`src/rtl/mem_arb.sv`:
```
// rtl/mem_arb.sv - two-requester memory bus arbiter (fetch vs load/store)
//
// Shares one external memory bus between instruction fetch (i_*) and the
// MEM-stage load/store path (d_*). Data accesses win ties unless D has been
// granted STREAK_MAX times in a row while fetch was waiting.
//
// Ports:
//   clk, rst_n               clock, asynchronous active-low reset
//   i_req/i_addr             fetch request, held until i_done
//   i_done/i_rdata/i_err     fetch completion pulse, read data, abort flag
//   d_req/d_we/d_addr/
//   d_wdata/d_be             load/store request, held until d_done
//   d_done/d_rdata/d_err     data completion pulse, load data, abort flag
//   bus_req/bus_we/bus_addr/
//   bus_wdata/bus_be         registered bus transaction fields
//   bus_ack/bus_rdata        bus completion and read data
//
// Optional feature macro: MINA_ARB_TIMEOUT_EN (bus wait timeout after
// TIMEOUT_CYC busy cycles, reported through i_err/d_err).

module mem_arb #(
    parameter int ADDR_W      = 32,
    parameter int DATA_W      = 32,
    parameter int STREAK_MAX  = 4,
    parameter int TIMEOUT_CYC = 255
) (
    input  logic                clk,
    input  logic                rst_n,
    input  logic                i_req,
    input  logic [ADDR_W-1:0]   i_addr,
    output logic                i_done,
    output logic [DATA_W-1:0]   i_rdata,
    output logic                i_err,
    input  logic                d_req,
    input  logic                d_we,
    input  logic [ADDR_W-1:0]   d_addr,
    input  logic [DATA_W-1:0]   d_wdata,
    input  logic [DATA_W/8-1:0] d_be,
    output logic                d_done,
    output logic [DATA_W-1:0]   d_rdata,
    output logic                d_err,
    output logic                bus_req,
    output logic                bus_we,
    output logic [ADDR_W-1:0]   bus_addr,
    output logic [DATA_W-1:0]   bus_wdata,
    output logic [DATA_W/8-1:0] bus_be,
    input  logic                bus_ack,
    input  logic [DATA_W-1:0]   bus_rdata
);

    localparam int BE_W = DATA_W / 8;
    localparam int SW   = $clog2(STREAK_MAX + 1);
    localparam logic [SW-1:0] STREAK_SAT = SW'(STREAK_MAX);

    typedef enum logic [1:0] {IDLE, BUSY_I, BUSY_D, DONE} state_t;

    state_t        state, state_nx;
    logic [SW-1:0] streak;
    logic          grant_i, grant_d, timeout;

`ifdef MINA_ARB_TIMEOUT_EN
    localparam int TW = $clog2(TIMEOUT_CYC + 1);
    logic [TW-1:0] tcnt;

    // Counter value reaches TIMEOUT_CYC-1 on the TIMEOUT_CYC-th busy edge;
    // a simultaneous ack takes precedence.
    always_comb begin
        timeout = 1'b0;
        if ((state == BUSY_I || state == BUSY_D) && !bus_ack)
            timeout = (tcnt == TW'(TIMEOUT_CYC - 1));
    end

    always_ff @(posedge clk or negedge rst_n) begin
        if (!rst_n) begin
            tcnt  <= '0;
            i_err <= 1'b0;
            d_err <= 1'b0;
        end else begin
            if (state == IDLE)
                tcnt <= '0;
            else if (state == BUSY_I || state == BUSY_D)
                tcnt <= tcnt + 1'b1;
            i_err <= (state == BUSY_I) && timeout;
            d_err <= (state == BUSY_D) && timeout;
        end
    end
`else
    assign timeout = 1'b0;
    assign i_err   = 1'b0;
    assign d_err   = 1'b0;
    wire unused_timeout = (TIMEOUT_CYC != 0);
`endif

    // Grant decision only happens in IDLE; DONE deliberately skips it because
    // the finished requester still shows its old request that cycle.
    always_comb begin
        grant_d = 1'b0;
        grant_i = 1'b0;
        if (state == IDLE) begin
            grant_d = d_req && (!i_req || streak != STREAK_SAT);
            grant_i = i_req && !grant_d;
        end
    end

    always_comb begin
        state_nx = state;
        case (state)
            IDLE: begin
                if (grant_d)      state_nx = BUSY_D;
                else if (grant_i) state_nx = BUSY_I;
            end
            BUSY_I, BUSY_D: begin
                if (bus_ack || timeout) state_nx = DONE;
            end
            DONE:    state_nx = IDLE;
            default: state_nx = IDLE;
        endcase
    end

    always_ff @(posedge clk or negedge rst_n) begin
        if (!rst_n) state <= IDLE;
        else        state <= state_nx;
    end

    always_ff @(posedge clk or negedge rst_n) begin
        if (!rst_n) begin
            streak    <= '0;
            bus_req   <= 1'b0;
            bus_we    <= 1'b0;
            bus_addr  <= '0;
            bus_wdata <= '0;
            bus_be    <= '0;
            i_done    <= 1'b0;
            i_rdata   <= '0;
            d_done    <= 1'b0;
            d_rdata   <= '0;
        end else begin
            case (state)
                IDLE: begin
                    if (grant_d) begin
                        bus_req   <= 1'b1;
                        bus_we    <= d_we;
                        bus_addr  <= d_addr;
                        bus_wdata <= d_wdata;
                        bus_be    <= d_be;
                        // Streak only grows while fetch is actually waiting.
                        if (!i_req)
                            streak <= '0;
                        else if (streak != STREAK_SAT)
                            streak <= streak + 1'b1;
                    end else if (grant_i) begin
                        bus_req   <= 1'b1;
                        bus_we    <= 1'b0;
                        bus_addr  <= i_addr;
                        bus_wdata <= '0;
                        bus_be    <= {BE_W{1'b1}};
                        streak    <= '0;
                    end
                end
                BUSY_I: begin
                    if (bus_ack || timeout) begin
                        bus_req <= 1'b0;
                        i_done  <= 1'b1;
                        i_rdata <= bus_ack ? bus_rdata : '0;
                    end
                end
                BUSY_D: begin
                    if (bus_ack || timeout) begin
                        bus_req <= 1'b0;
                        d_done  <= 1'b1;
                        d_rdata <= (bus_ack && !bus_we) ? bus_rdata : '0;
                    end
                end
                DONE: begin
                    i_done <= 1'b0;
                    d_done <= 1'b0;
                end
                default: ;
            endcase
        end
    end

endmodule
```
`config.mk`:
```
export PLATFORM = asap7
export DESIGN_NAME = mem_arb
export DESIGN_NICKNAME = d
export VERILOG_FILES = /design/src/rtl/mem_arb.sv
export SDC_FILE = /design/constraint.sdc
export NUM_CORES = 1
export LEC_CHECK = 0
export BUFFER_PORTS_ARGS = -buffer_cell BUFx2_ASAP7_75t_R
export CAP_MARGIN = 5
export CORE_ASPECT_RATIO = 1.75
export CORE_MARGIN = 1
export CORE_UTILIZATION = 51
export CORNER = WC
export DETAILED_ROUTE_END_ITERATION = 10
export PLACE_DENSITY = 0.82
export SLEW_MARGIN = 20
export SYNTH_ARGS = -nofsm -noshare
export SYNTH_HDL_FRONTEND = slang
export SYNTH_SLANG_ARGS = --single-unit
```
`constraint.sdc`:
```
# times in ps, capacitances in fF
create_clock -name clk -period 490 [get_ports clk]
set_input_delay 24.5 -clock clk [delete_from_list [all_inputs] [get_ports clk]]
set_output_delay 24.5 -clock clk [all_outputs]
set_load 2 [all_outputs]
```
==> results by stage, run 1 <==
Outcome:
- The flow ran to the end, and the final reports show no timing, DRC or antenna violations.

Yosys:
- The mean instance size in the synthesized netlist is between 0.15 and 0.2 sq um.
- The main combinational cell family by area after synthesis is compound AO/OA/AOI/OAI gates.
- The XOR/XNOR share of the synthesized area is less than 1%.
- Of the total synthesized cell area, the portion taken by full adders, half adders and majority gates is 0%.
- The synthesized netlist devotes between 10% and 20% of its cell area to simple gates.
- The count of yosys warnings during synthesis is 1.
- The synthesized design spends more area on one cell type than any other, namely DFFASRHQNx1.
- Synthesis inferred 141 register bits.
- Yosys attributes the largest share of cell area to DFFASRHQNx1, INVx1, AO21x1.
- The synthesized-area fraction occupied by ao, oa, aoi and oai cells is between 20% and 30%.
- For this run, asynchronously set or reset flops after synthesis account for between 90% and 100%.
- The number of instances in the synthesized netlist is 630.
- The register area share after synthesis is 56.0%.
- The flip-flop cell with the highest count after synthesis is DFFASRHQNx1.
- The area of the mapped netlist is 95.4 sq um.
- Of the post-synthesis cell area, the dominant cell type holds a little under three fifths.
- The synthesized netlist contains 32 unique library cells.

Critical path:
- The slowest cell on the critical path is DFFASRHQNx1.
- In this run the worst path has a maximum fanout of 32.
- Data arrives at the worst endpoint at approximately 570 ps.
- The critical path class is reg -> reg.
- The cell seen most often among critical-path stages is BUFx2.
- The worst setup path is captured at a flip-flop.
- The critical path's top delay family is buffers and inverters.
- The worst stage delay on the critical path is between 100 and 150 ps.
- The worst setup path is launched from a flip-flop.
- The data required time of the critical path is 581 ps.
- The number of buffers and inverters on the critical path is 4.
- Walking the worst path, the cells encountered are BUFx2 > NAND3x1 > AO31x2 > BUFx6f > NAND2x1 > BUFx2 > AOI22x1 > BUFx2.

Route:
- Using the TritonRoute via totals, the vias-per-cell ratio works out to just over 6.
- The first detailed-routing pass took 4 iterations.
- For this block, the routed nets add up to 3360 um of wire.
- Summing over every cut layer, the via total after detailed routing is ~10000.
- The final routed wire length divided by cell count is around 2.1 um.
- The number of DRC markers in iteration 0 is around 220.
- The detail route stage leaves a number of antenna-violating nets equal to 0.
- For this run, design rule violations remaining after detail routing come to 0.

Floorplan:
- The area of the die is 248 sq um.
- The die outline width is approximately 12 um.
- Row generation in the floorplan step produced 66 rows.
- During I/O placement, the number of pins put on the boundary was around 280.
- After floorplanning, the core was sized to cover around 180 sq um.
- In this run the vertical extent of the chip is between 20 and 25 um.
- The initial cell density of the core is around 52%.

STA:
- The final clock skew is between 9 and 10 ps.
- The final hold violation count is 0.
- The number of pins with negative max-slew slack in the final report is 0.
- At the pin with the least slew margin, the transition time is 196 ps.
- Based on the critical path, the design can be clocked at up to 2.07 GHz.
- The minimum clock period after layout is ~480 ps.
- Setup violations remaining at the end of the flow were counted as 0.
- The worst-case headroom to the max-slew limit is between 30% and 40%.
- The portion of the clock cycle consumed by the worst path in the final layout is between 90 and 100%.

Place:
- Routability-driven placement finished with a final weighted congestion of ~0.57.
- Summing all placed instances gives a cell area of 123 sq um.
- The HPWL after detailed placement is between 1500 and 2000 um.
- The count of buffers added on input and output ports is between 200 and 300.

Cells and area:
- For this run, the post-layout net count is 1603.
- The filler cell count in the final layout is roughly 600.
- The post-layout utilization of the core is slightly below 90%.
- The area growth from synthesis to final layout is 67.2%.
- The count of inserted antenna diode cells is 0.
- The post-route standard cell area excluding fillers is ~160 sq um.
- The post-route netlist has around half of its cells at a drive strength greater than 1.

Power and ir drop:
- The internal power is roughly 960 uW.
- The switching portion of total power is a little under two fifths.
- The relative contribution of combinational cells to total power is 50.8%.
- The power density over cell area is between 9000 and 10000 mW/mm^2.
- The portion of total power attributed to sequential cells is 32.6%.
- IR analysis of the VDD net gives a maximum drop of ~4.8 mV.
- The net load switching power is 586 uW.
- The clock power share is roughly 17%.
- The analysis attributes to cell leakage a power of about 1600 nW.
- The sum of internal, switching and leakage power is approximately 1.5 mW.

CTS:
- The H-tree was split into 4 levels.
- The TritonCTS clock tree is done.
- The clock insertion delay at the later pin of the skew report is approximately 120 ps.
- Clock tree synthesis selected as its root buffer the cell BUFx4.
- Clock tree synthesis inserted a total of 17 buffers.
- Counting along the longest clock path gives a buffer depth of 2.
- Counting every sink on the clock net gives between 100 and 150.
- After clock tree synthesis, the clock-pin slew on the worst setup and hold paths is between 20 and 25 ps.

GRT:
- The number of global-route vias before repair was roughly 8500.
- The combined global-route utilization of all metal layers is between 10% and 20%.
- After global routing the overflow that remains totals 0.
- The wire length of the first global-routing pass is between 4000 and 5000 um.
- Entering global routing, the biggest net connects 74 pins.

Min path:
- The min-delay analysis places its worst path in the category in -> async.

Job:
- Max-cap violations in this run came to 0.
sequential cells by signal, summed over array words and instances (netlist names):
name	cells
i_done	1
bus_wdata	32
bus_we	1
bus_req	1
d_rdata	32
state	2
streak	3
bus_be	4
d_done	1
i_rdata	32
bus_addr	32
cells in the mapped netlist, types with 2 or more instances:
library cell and instances:
OR3x1 2, AOI22x1 36, NOR2x1 32, BUFx2 21, BUFx4f 3, OAI21x1 2
BUFx3 11, AO21x1 73, AND3x1 35, BUFx6f 6, INVx1 147, OA21x2 3
AND2x2 4, AO22x2 6, AOI21x1 32, NAND2x1 35, DFFASRHQNx1 141, AO22x1 27
layer usage:
layer | track usage (%) | wire length (um) | share of wire (%) | vias up
M5 | 6.77 | 252 | 7.5 | 0
M2 | 23.6 | 866 | 26 | 5171
M4 | 4.58 | 408 | 12 | 252
M3 | 29.7 | 1830 | 55 | 1070
M6 | 0 | 0 | 0 | 0
M7 | 0 | 0 | 0 | -
M1 | - | - | - | 3537
area by class of cell:
cell class	count	area, sq um	share of cell area (%)
sequential	141	53.5	33.5
timing repair buffer	717	53.0	33.2
multi-input combinational	298	31.4	19.7
inverter	147	6.43	4.03
tie	143	6.25	3.92
clock buffer	23	4.37	2.74
tap	132	3.85	2.41
clock inverter	8	0.671	0.421
power by group through the flow:
stage               registers (mW)  logic, mW  clock network (mW)
finish                       0.504      0.785               0.257
global route                 0.508      0.814               0.265
CTS                          0.495      0.699               0.255
detailed placement           0.499      0.597                   0
global placement             0.499      0.589                   0
floorplan                    0.488      0.427                   0
worst paths after layout:
check | startpoint | endpoint | slack [ps] | cells past startpoint
worst min-delay path | rst_n | bus_wdata[15]$_DFFE_PN0P_ | 3 | 5
worst max-delay path | state[1]$_DFFE_PN0P_ | bus_addr[17]$_DFFE_PN0P_ | 7 | 8
worst max register to register | state[1]$_DFFE_PN0P_ | bus_addr[17]$_DFFE_PN0P_ | 7 | 8
max in group asynchronous | rst_n | d_rdata[23]$_DFFE_PN0P_ | 400 | 5
worst min register to register | bus_addr[0]$_DFFE_PN0P_ | bus_addr[0]$_DFFE_PN0P_ | 86 | 1
min in group clk | bus_rdata[15] | d_rdata[15]$_DFFE_PN0P_ | 4 | 5
kinds of logic (layout without fill, tap and decap cells):
kind of cell,after synthesis,in the layout
other cells,2,143
flops,141,141
simple gates,112,112
xor+xnor,2,2
buf+inv,189,895
compound gates,184,184
per-stage QoR:
step           hold slack [ps]  TNS (ps)  std cells  worst slack, ps
6_report                  2.76         0       1609             6.73
5_1_grt                 -0.107     -1.59       1609            -1.59
4_1_cts                  -65.9         0       1422             20.8
3_5_place_dp              50.8         0       1151             75.9
3_3_place_gp              51.4         0       1151             81.6
2_1_floorplan            -3.75         0        771              124
cells in the final DEF, fill, tap and decap left out:
| cell | netlist | layout |
|---|---|---|
| DFFASRHQNx1 | 141 | 141 |
| OA31x2 | 1 | 1 |
| OR3x1 | 2 | 2 |
| XOR2x2 | 1 | 1 |
| AND2x4 | 1 | 1 |
| OAI21x1 | 2 | 2 |
| OAI22x1 | 1 | 1 |
| AO31x2 | 1 | 1 |
| BUFx6f | 6 | 7 |
| AND3x2 | 1 | 1 |
| OA211x2 | 1 | 1 |
| TIELOx1 | 1 | 2 |
| INVx3 | 0 | 5 |
| NAND2x1 | 35 | 35 |
| BUFx10 | 0 | 18 |
| AND3x1 | 35 | 35 |
| AND2x2 | 4 | 4 |
| BUFx8 | 0 | 4 |
| TIEHIx1 | 1 | 141 |
| BUFx4 | 0 | 2 |
| AO22x1 | 27 | 27 |
| INVx1 | 147 | 147 |
| OA21x2 | 3 | 3 |
| AO32x1 | 1 | 1 |
| AOI21x1 | 32 | 32 |
| NOR2x1 | 32 | 32 |
| XNOR2x2 | 1 | 1 |
| BUFx5 | 0 | 1 |
| INVx5 | 0 | 3 |
| AND5x1 | 1 | 1 |
| BUFx2 | 21 | 706 |
| AOI22x1 | 36 | 36 |
| BUFx3 | 11 | 2 |
| AO22x2 | 6 | 6 |
| NAND3x1 | 1 | 1 |
| AO21x1 | 73 | 73 |
worst min-delay path, stage by stage:
cell and delay (ps):
BUFx2 19, BUFx2 23, BUFx2 24, BUFx6f 25, BUFx2 56
timing repair:
action	in CTS	in global routing
hold buffers	240	185
hold endpoints to repair	214	59
setup buffers	0	2
endpoints found under the setup margin	0	2
(Power assumes the default switching activity.)
==> run 2, diff against run 1 <==
==> constraint.sdc (replaced) <==
# times in ps, capacitances in fF
create_clock -name clk -period 510 [get_ports clk]
set_input_delay 25.5 -clock clk [delete_from_list [all_inputs] [get_ports clk]]
set_output_delay 25.5 -clock clk [all_outputs]
set_load 2 [all_outputs]
==> run 2 against run 1 <==
Combinational power fell by 4.2%. Sequential cell count unchanged. Sequential share of layout area down 0.13 points. Non-clock buffer count grew 3. Total power fell by 3.6%. Clock power shrank 2%. Final area grew 0.39%. Clock-buffer cell count rose by 1. Register-to-register slack better by 5 ps. Maximum frequency fell by 2.9%. First-iteration DRC count decreased by 16%. Core utilization rose by 0.34 points. Largest power group unchanged. Highest routed layer unchanged.
==> results by stage, run 2 (synthesis gave the netlist of run 1 again) <==
Cells and area:
- The filler cell count in the final layout is 598 (-0.66%).
- Leaving out fill and tap cells, the most frequent cell in the layout is BUFx2.
- Leaving out fill and tap cells, the most frequent cells in the layout are BUFx2, INVx1, DFFASRHQNx1, TIEHIx1, AO21x1.
- The number of nets in the finished design was 1606 (+0.19%).
- The count of inserted antenna diode cells is 0 (unchanged).
- The area growth from synthesis to layout is 67.8%.
- The post-layout utilization of the core is 87.6% (+0.34 points).
- The area of the multi-input gates is 31.4 sq um (unchanged).
- The total area of sequential cells is 53.5 sq um (unchanged).
- The fraction of final layout cells sized beyond drive strength 1 came to 52.1% (+0.13 points).

Place:
- The worst setup timing slack at the placement stage is 75.7 ps (-0.141 ps).
- The detailed placer's ending HPWL is 1650 um (-4.4%).
- The global placer's final weighted congestion is 0.569 (-0.47%).
- The number of I/O port buffers came to 273 (unchanged).

Route:
- The amount of wire on M4 after detailed routing is 449 um (+10%).
- The number of DRC markers in iteration 0 is 185 (-16%).
- The total number of vias is 10094 (+0.64%).
- The detailed-routed wire length on M3 was 1850 um (+0.98%).
- The number of routed nets with antenna violations is 0 (unchanged).
- The final routed wire length divided by cell count is 2.11 um (+1.0%).
- The first-pass detailed-route iteration total is 5 (+1).
- The remaining routing DRC violations is 0 (unchanged).
- The sum of routed wire length over all layers came to 3400 um (+1.2%).
- The via count normalized by instance count is 6.26 (+0.39%).
- The wire length on M2 was 866 um (unchanged).

Critical path:
- STA classifies the critical path endpoint as a flip-flop.
- The largest driver fanout on the critical path was 11 (-66%).
- In this run the critical register-to-register path is launched from state[0]$_DFFE_PN0P_.
- The setup slack of the most critical reg-to-reg path is 12 ps (+5 ps).
- STA classifies the critical path startpoint as a flip-flop.
- The critical path data arrival time came to 590 ps (+15 ps).
- The startpoint of the worst setup timing path is state[0]$_DFFE_PN0P_.
- The worst reg2reg path depth is 7 (-1).
- The critical path class is reg -> reg.
- The data required time of the critical path was 602 ps (+21 ps).
- The worst register-to-register path ends at bus_addr[12]$_DFFE_PN0P_.

STA:
- The worst-case headroom to the max-slew limit is 42.0% (+3.2 points).
- Setup repair after global routing left no endpoint under its margin.
- The final hold violation count was 0 (unchanged).
- The portion of the clock cycle consumed by the worst path in the final layout is 97.6% (-1.0 points).
- The final critical-path setup slack is 12.2 ps (+5.47 ps).
- The final clock skew was 8.96 ps (-0.368 ps).
- The summed negative setup slack over all endpoints is 0 ps (unchanged).
- The slew of the pin with the lowest slew margin is 186 ps (-10.4 ps).
- The fmax is 2.01 GHz (-2.9%).
- The number of pins with negative max-slew slack in the final report is 0 (unchanged).
- The total of endpoints with negative setup slack in the final report is 0 (unchanged).
- The minimum clock period after layout came to 498 ps (+14.5 ps).

Min path:
- The number of cells traversed by the worst hold path is 5.
- The class of the worst hold path is in -> reg.
- For hold timing, the worst endpoint is bus_req$_DFFE_PN0P_.
- The critical hold path startpoint is bus_ack.

CTS:
- The buffer count from post-CTS setup fixing came to 0 (unchanged).
- The number of buffers inserted during clock tree synthesis is 17 (unchanged).
- The clock transition at the register clock pins on the worst setup and hold paths after CTS is 22 ps (about the same).
- The cell sitting at the root of the clock tree is a BUFx4.
- The TritonCTS clock tree is done.
- The clock sink count was 141 (unchanged).
- The number of levels in the clock H-tree is 4 (unchanged).
- The number of buffers inserted by hold repair at cts was 237 (-1.3%).
- The clock insertion delay at the later pin of the skew report is 124 ps (about the same).
- The maximum count of clock buffers along a single path came to 2 (unchanged).

GRT:
- The residual overflow from global routing was 0 (unchanged).
- The combined global-route utilization of all metal layers is 12.8% (-0.49 points).
- The number of global-route vias before repair is 8286 (-2.0%).
- The wire length of the first global-routing pass is 4070 um (-2.9%).
- The pin count of the biggest net entering global routing came to 90 (+22%).

Floorplan:
- The die span in y is 20.1 um (unchanged).
- The die outline width is 12.3 um (unchanged).
- The floorplan row count is 66 (unchanged).
- The area of the placeable core came to 183 sq um (unchanged).
- The number of top-level pins is 276 (unchanged).
- The initial cell density of the core came to 52.2% (unchanged).
- The area of the die came to 248 sq um (unchanged).

Outcome:
- The run finished with clean final reports.

Power and ir drop:
- The peak supply drop was 4.69 mV (-2.2%).
- The power density over cell area is 9310 mW/mm^2 (-4.0%).
- The leakage power total is 1590 nW (-0.17%).

Job:
- The number of maximum-capacitance violations is 0 (unchanged).
-- run 2: changes by cell type in the layout (fill, tap and decap cells not counted), sizes merged --
cell,before,now
BUF,740,744
-- run 2: area by class of cell --
cell class | count | area share (%)
clock buffers | 24 | 2.82
flip-flops and latches | 141 | 33.4
well taps | 132 | 2.40
multi-input cells | 298 | 19.6
clock inverters | 8 | 0.410
inverters | 147 | 4.02
tie cells | 143 | 3.91
repair buffers | 720 | 33.4
-- run 2: per-layer routing --
metal	GRT usage (%)	share of wire, %	vias up
M6	0	0	0
M4	5.28	13	229
M1	-	-	3544
M5	6.14	6.9	0
M3	27.9	54	1107
M7	0	0	-
M2	23.2	25	5214
-- run 2: worst max-delay path by stage --
stage                                to  cells after the start
2_1_floorplan  bus_addr[10]$_DFFE_PN0P_                      6
3_3_place_gp    bus_addr[7]$_DFFE_PN0P_                      5
3_5_place_dp    bus_addr[4]$_DFFE_PN0P_                      5
4_1_cts        bus_addr[16]$_DFFE_PN0P_                      7
5_1_grt        bus_addr[12]$_DFFE_PN0P_                      7
6_report       bus_addr[12]$_DFFE_PN0P_                      7
-- run 2: stage by stage --
step | hold slack, ps | instances | total power, mW | area [sq um]
2_1_floorplan | -2.75 | 771 | 0.879 | 102
3_3_place_gp | 58.4 | 1149 | 1.04 | 123
3_5_place_dp | 58.2 | 1149 | 1.05 | 123
4_1_cts | -65.2 | 1418 | 1.39 | 146
5_1_grt | 2.57 | 1613 | 1.53 | 160
6_report | 5.26 | 1613 | 1.49 | 160
-- run 2: where the power goes --
part           switching, mW  total, mW  internal, mW  leakage [nW]
Sequential            0.0778      0.487         0.409           326
Combinational          0.380      0.752         0.370          1160
Clock                  0.104      0.252         0.147           101
-- run 2: critical path, cell delays in order (launching register included) --
cell	delay [ps]
DFFASRHQNx1	148
NAND3x1	52
AO31x2	82
BUFx2	64
NAND2x1	22
BUFx2	34
AOI22x1	21
BUFx2	38
==> run 3, diff against run 2 <==
--- a/config.mk
+++ b/config.mk
@@ -11,6 +11,7 @@
 export CORE_MARGIN = 1
 export CORE_UTILIZATION = 51
 export CORNER = WC
+export CTS_BUF_LIST = BUFx16f_ASAP7_75t_R
 export DETAILED_ROUTE_END_ITERATION = 10
 export PLACE_DENSITY = 0.82
 export SLEW_MARGIN = 20
==> run 3 against run 2 <==
Wire length is 29% lower. Final cell count is 17% lower. Total power is 5.6% lower. Critical path depth is 1 lower. First-iteration DRC count stayed put. Sequential power is 1% lower. Clock skew is 3.0 ps lower. Critical path type unchanged. Critical endpoint is now bus_addr[7]$_DFFE_PN0P_. Largest power group unchanged.
==> results by stage, run 3 (synthesis gave the netlist of run 1 again) <==
Outcome:
- The run finished with clean final reports.

Critical path:
- The worst setup path is captured at a flip-flop.
- The worst setup path is of the reg -> reg kind.
- The data required time of the critical path was 558 ps (-44 ps).
- The worst setup path is launched from a flip-flop.
- The largest driver fanout on the critical path is 43 (+32).
- The critical path data arrival time is 518 ps (-72 ps).

Floorplan:
- The area of the placeable core is 183 sq um (unchanged).
- The die span in y is 20.1 um (unchanged).
- The floorplan row count is 66 (unchanged).
- The die outline width came to 12.3 um (unchanged).
- The number of top-level pins is 276 (unchanged).
- The initial cell density of the core is 52.2% (unchanged).
- The area of the die came to 248 sq um (unchanged).

STA:
- Setup repair after global routing left no endpoint under its margin.
- The minimum clock period after layout is 470 ps (-27.8 ps).
- The final hold violation count is 0 (unchanged).
- The slew of the pin with the lowest slew margin came to 190 ps (+4.48 ps).
- The total of endpoints with negative setup slack in the final report came to 0 (unchanged).
- The number of pins with negative max-slew slack in the final report is 0 (unchanged).
- The summed negative setup slack over all endpoints is 0 ps (unchanged).
- The final-layout worst hold slack is 3.08 ps (-2.17 ps).
- The portion of the clock cycle consumed by the worst path in the final layout was 92.2% (-5.4 points).
- The final clock skew is 5.94 ps (-3.02 ps).
- The fmax is 2.13 GHz (+5.9%).
- The worst-case headroom to the max-slew limit is 40.6% (-1.4 points).

GRT:
- The combined global-route utilization of all metal layers is 11.9% (-0.87 points).
- The number of global-route vias before repair is 7813 (-5.7%).
- The wire length of the first global-routing pass is 3800 um (-6.8%).
- The residual overflow from global routing is 0 (unchanged).
- The pin count of the biggest net entering global routing is 93 (+3.3%).

Route:
- The total number of vias is 8007 (-21%).
- The final routed wire length divided by cell count is 1.82 um (-14%).
- The sum of routed wire length over all layers is 2430 um (-29%).
- The amount of wire on M4 after detailed routing is 261 um (-42%).
- The number of routed nets with antenna violations came to 0 (unchanged).
- The number of DRC markers in iteration 0 was 185 (unchanged).
- The detailed-routed wire length on M3 is 1280 um (-31%).
- The remaining routing DRC violations is 0 (unchanged).
- The first-pass detailed-route iteration total is 4 (-1).
- The wire length on M2 is 701 um (-19%).
- The via count normalized by instance count is 6.01 (-4.0%).

Cells and area:
- The count of inserted antenna diode cells came to 0 (unchanged).
- The area growth from synthesis to final layout is 48.0%.
- Leaving out fill and tap cells, the most frequent cell in the layout is BUFx2.
- The fraction of final layout cells sized beyond drive strength 1 is 40.9% (-11 points).
- The number of nets in the finished design is 1326 (-17%).
- In the layout the commonest cells are BUFx2, INVx1, DFFASRHQNx1, TIEHIx1, AO21x1.

Power and ir drop:
- The net load switching power is 513 uW (-8.8%).
- The power density over cell area is 9960 mW/mm^2 (+7.0%).
- The clock power share is 21.4% (+4.5 points).
- The peak supply drop was 4.73 mV (+1.0%).
- The switching portion of total power was 36.5% (-1.3 points).
- The leakage power total came to 1340 nW (-16%).
- The portion of total power attributed to sequential cells came to 34.1% (+1.4 points).
- The internal power is 892 uW (-3.7%).
- The relative contribution of combinational cells to total power was 44.5% (-5.9 points).

CTS:
- The number of levels in the clock H-tree came to 4 (unchanged).
- The TritonCTS clock tree is done.
- The post-cts repair resize count is 0.
- The buffer count from post-CTS setup fixing is 0 (unchanged).
- The clock sink count was 141 (unchanged).
- The clock insertion delay at the later pin of the skew report is 81 ps (-43 ps).
- The root buffer cell is BUFx16f.
- The maximum count of clock buffers along a single path is 2 (unchanged).
- The clock transition at the register clock pins on the worst setup and hold paths after CTS is 17 ps (-6 ps).
- The number of buffers inserted during clock tree synthesis is 17 (unchanged).

Job:
- The number of maximum-capacitance violations is 0 (unchanged).

Place:
- The detailed placer's ending HPWL is 1650 um (unchanged).
- The number of I/O port buffers is 273 (unchanged).
- The global placer's final weighted congestion is 0.569 (unchanged).

Min path:
- The class of the worst hold path is in -> reg.
[run 3: area by class of cell]
| class | instances | area [sq um] |
|---|---|---|
| flip-flops and latches | 141 | 53.5 |
| clock inverters | 15 | 1.05 |
| inverters | 147 | 6.43 |
| well taps | 132 | 3.85 |
| fillers | 838 | 41.7 |
| tie cells | 143 | 6.25 |
| repair buffers | 440 | 33.2 |
| multi-input cells | 298 | 31.4 |
| clock buffers | 17 | 5.45 |
[run 3: worst max-delay path, cell delays in order, from the launching register on]
cell	delay, ps
DFFASRHQNx1	143
AND3x1	68
OA31x2	52
BUFx6f	61
AOI21x1	32
AOI22x1	27
BUFx2	36
[run 3: through the flow]
| step | setup WS (ps) | utilization [%] | instance area [sq um] | std cells | power [mW] |
|---|---|---|---|---|---|
| final | 40.0 | 77.2 | 141 | 1333 | 1.41 |
| after global routing | 23.9 | 77.2 | 141 | 1333 | 1.46 |
| after CTS | 44.8 | 76.7 | 140 | 1329 | 1.40 |
| after detailed placement | 75.7 | 67.2 | 123 | 1149 | 1.05 |
| after global placement | 79.1 | 67.2 | 123 | 1149 | 1.04 |
| after floorplan | 144 | - | 102 | 771 | 0.879 |
[run 3: worst paths after layout]
check	startpoint	endpoint	slack [ps]	cells after the start
setup / recovery	state[0]$_DFFE_PN0P_	bus_addr[7]$_DFFE_PN0P_	40	6
setup reg to reg	state[0]$_DFFE_PN0P_	bus_addr[7]$_DFFE_PN0P_	40	6
hold reg to reg	bus_be[2]$_DFFE_PN0P_	bus_be[2]$_DFFE_PN0P_	86	1
max in group asynchronous	rst_n	i_rdata[6]$_DFFE_PN0P_	360	6
hold / removal	d_wdata[23]	bus_wdata[23]$_DFFE_PN0P_	3	3
min in group asynchronous	rst_n	bus_addr[23]$_DFFE_PN0P_	4	4
[run 3: metal layers]
metal	share of wire, %	vias to the layer above	track usage [%]
M1	-	2984	-
M2	29	4211	22.0
M3	53	631	25.8
M4	11	181	4.69
M5	7.4	0	5.88
M6	0	0	0
M7	0	-	0
[run 3: power groups by stage]
stage,Sequential (mW),Combinational [mW],Clock (mW)
6_report,0.480,0.626,0.301
5_1_grt,0.487,0.658,0.311
4_1_cts,0.479,0.621,0.303
3_5_place_dp,0.482,0.567,0
3_3_place_gp,0.481,0.561,0
2_1_floorplan,0.469,0.411,0
[run 3: timing repair]
| item | in CTS | in global routing |
|---|---|---|
| hold endpoints to repair | 224 | 8 |
| endpoints found under the setup margin | 0 | 0 |
| hold buffers | 148 | 2 |
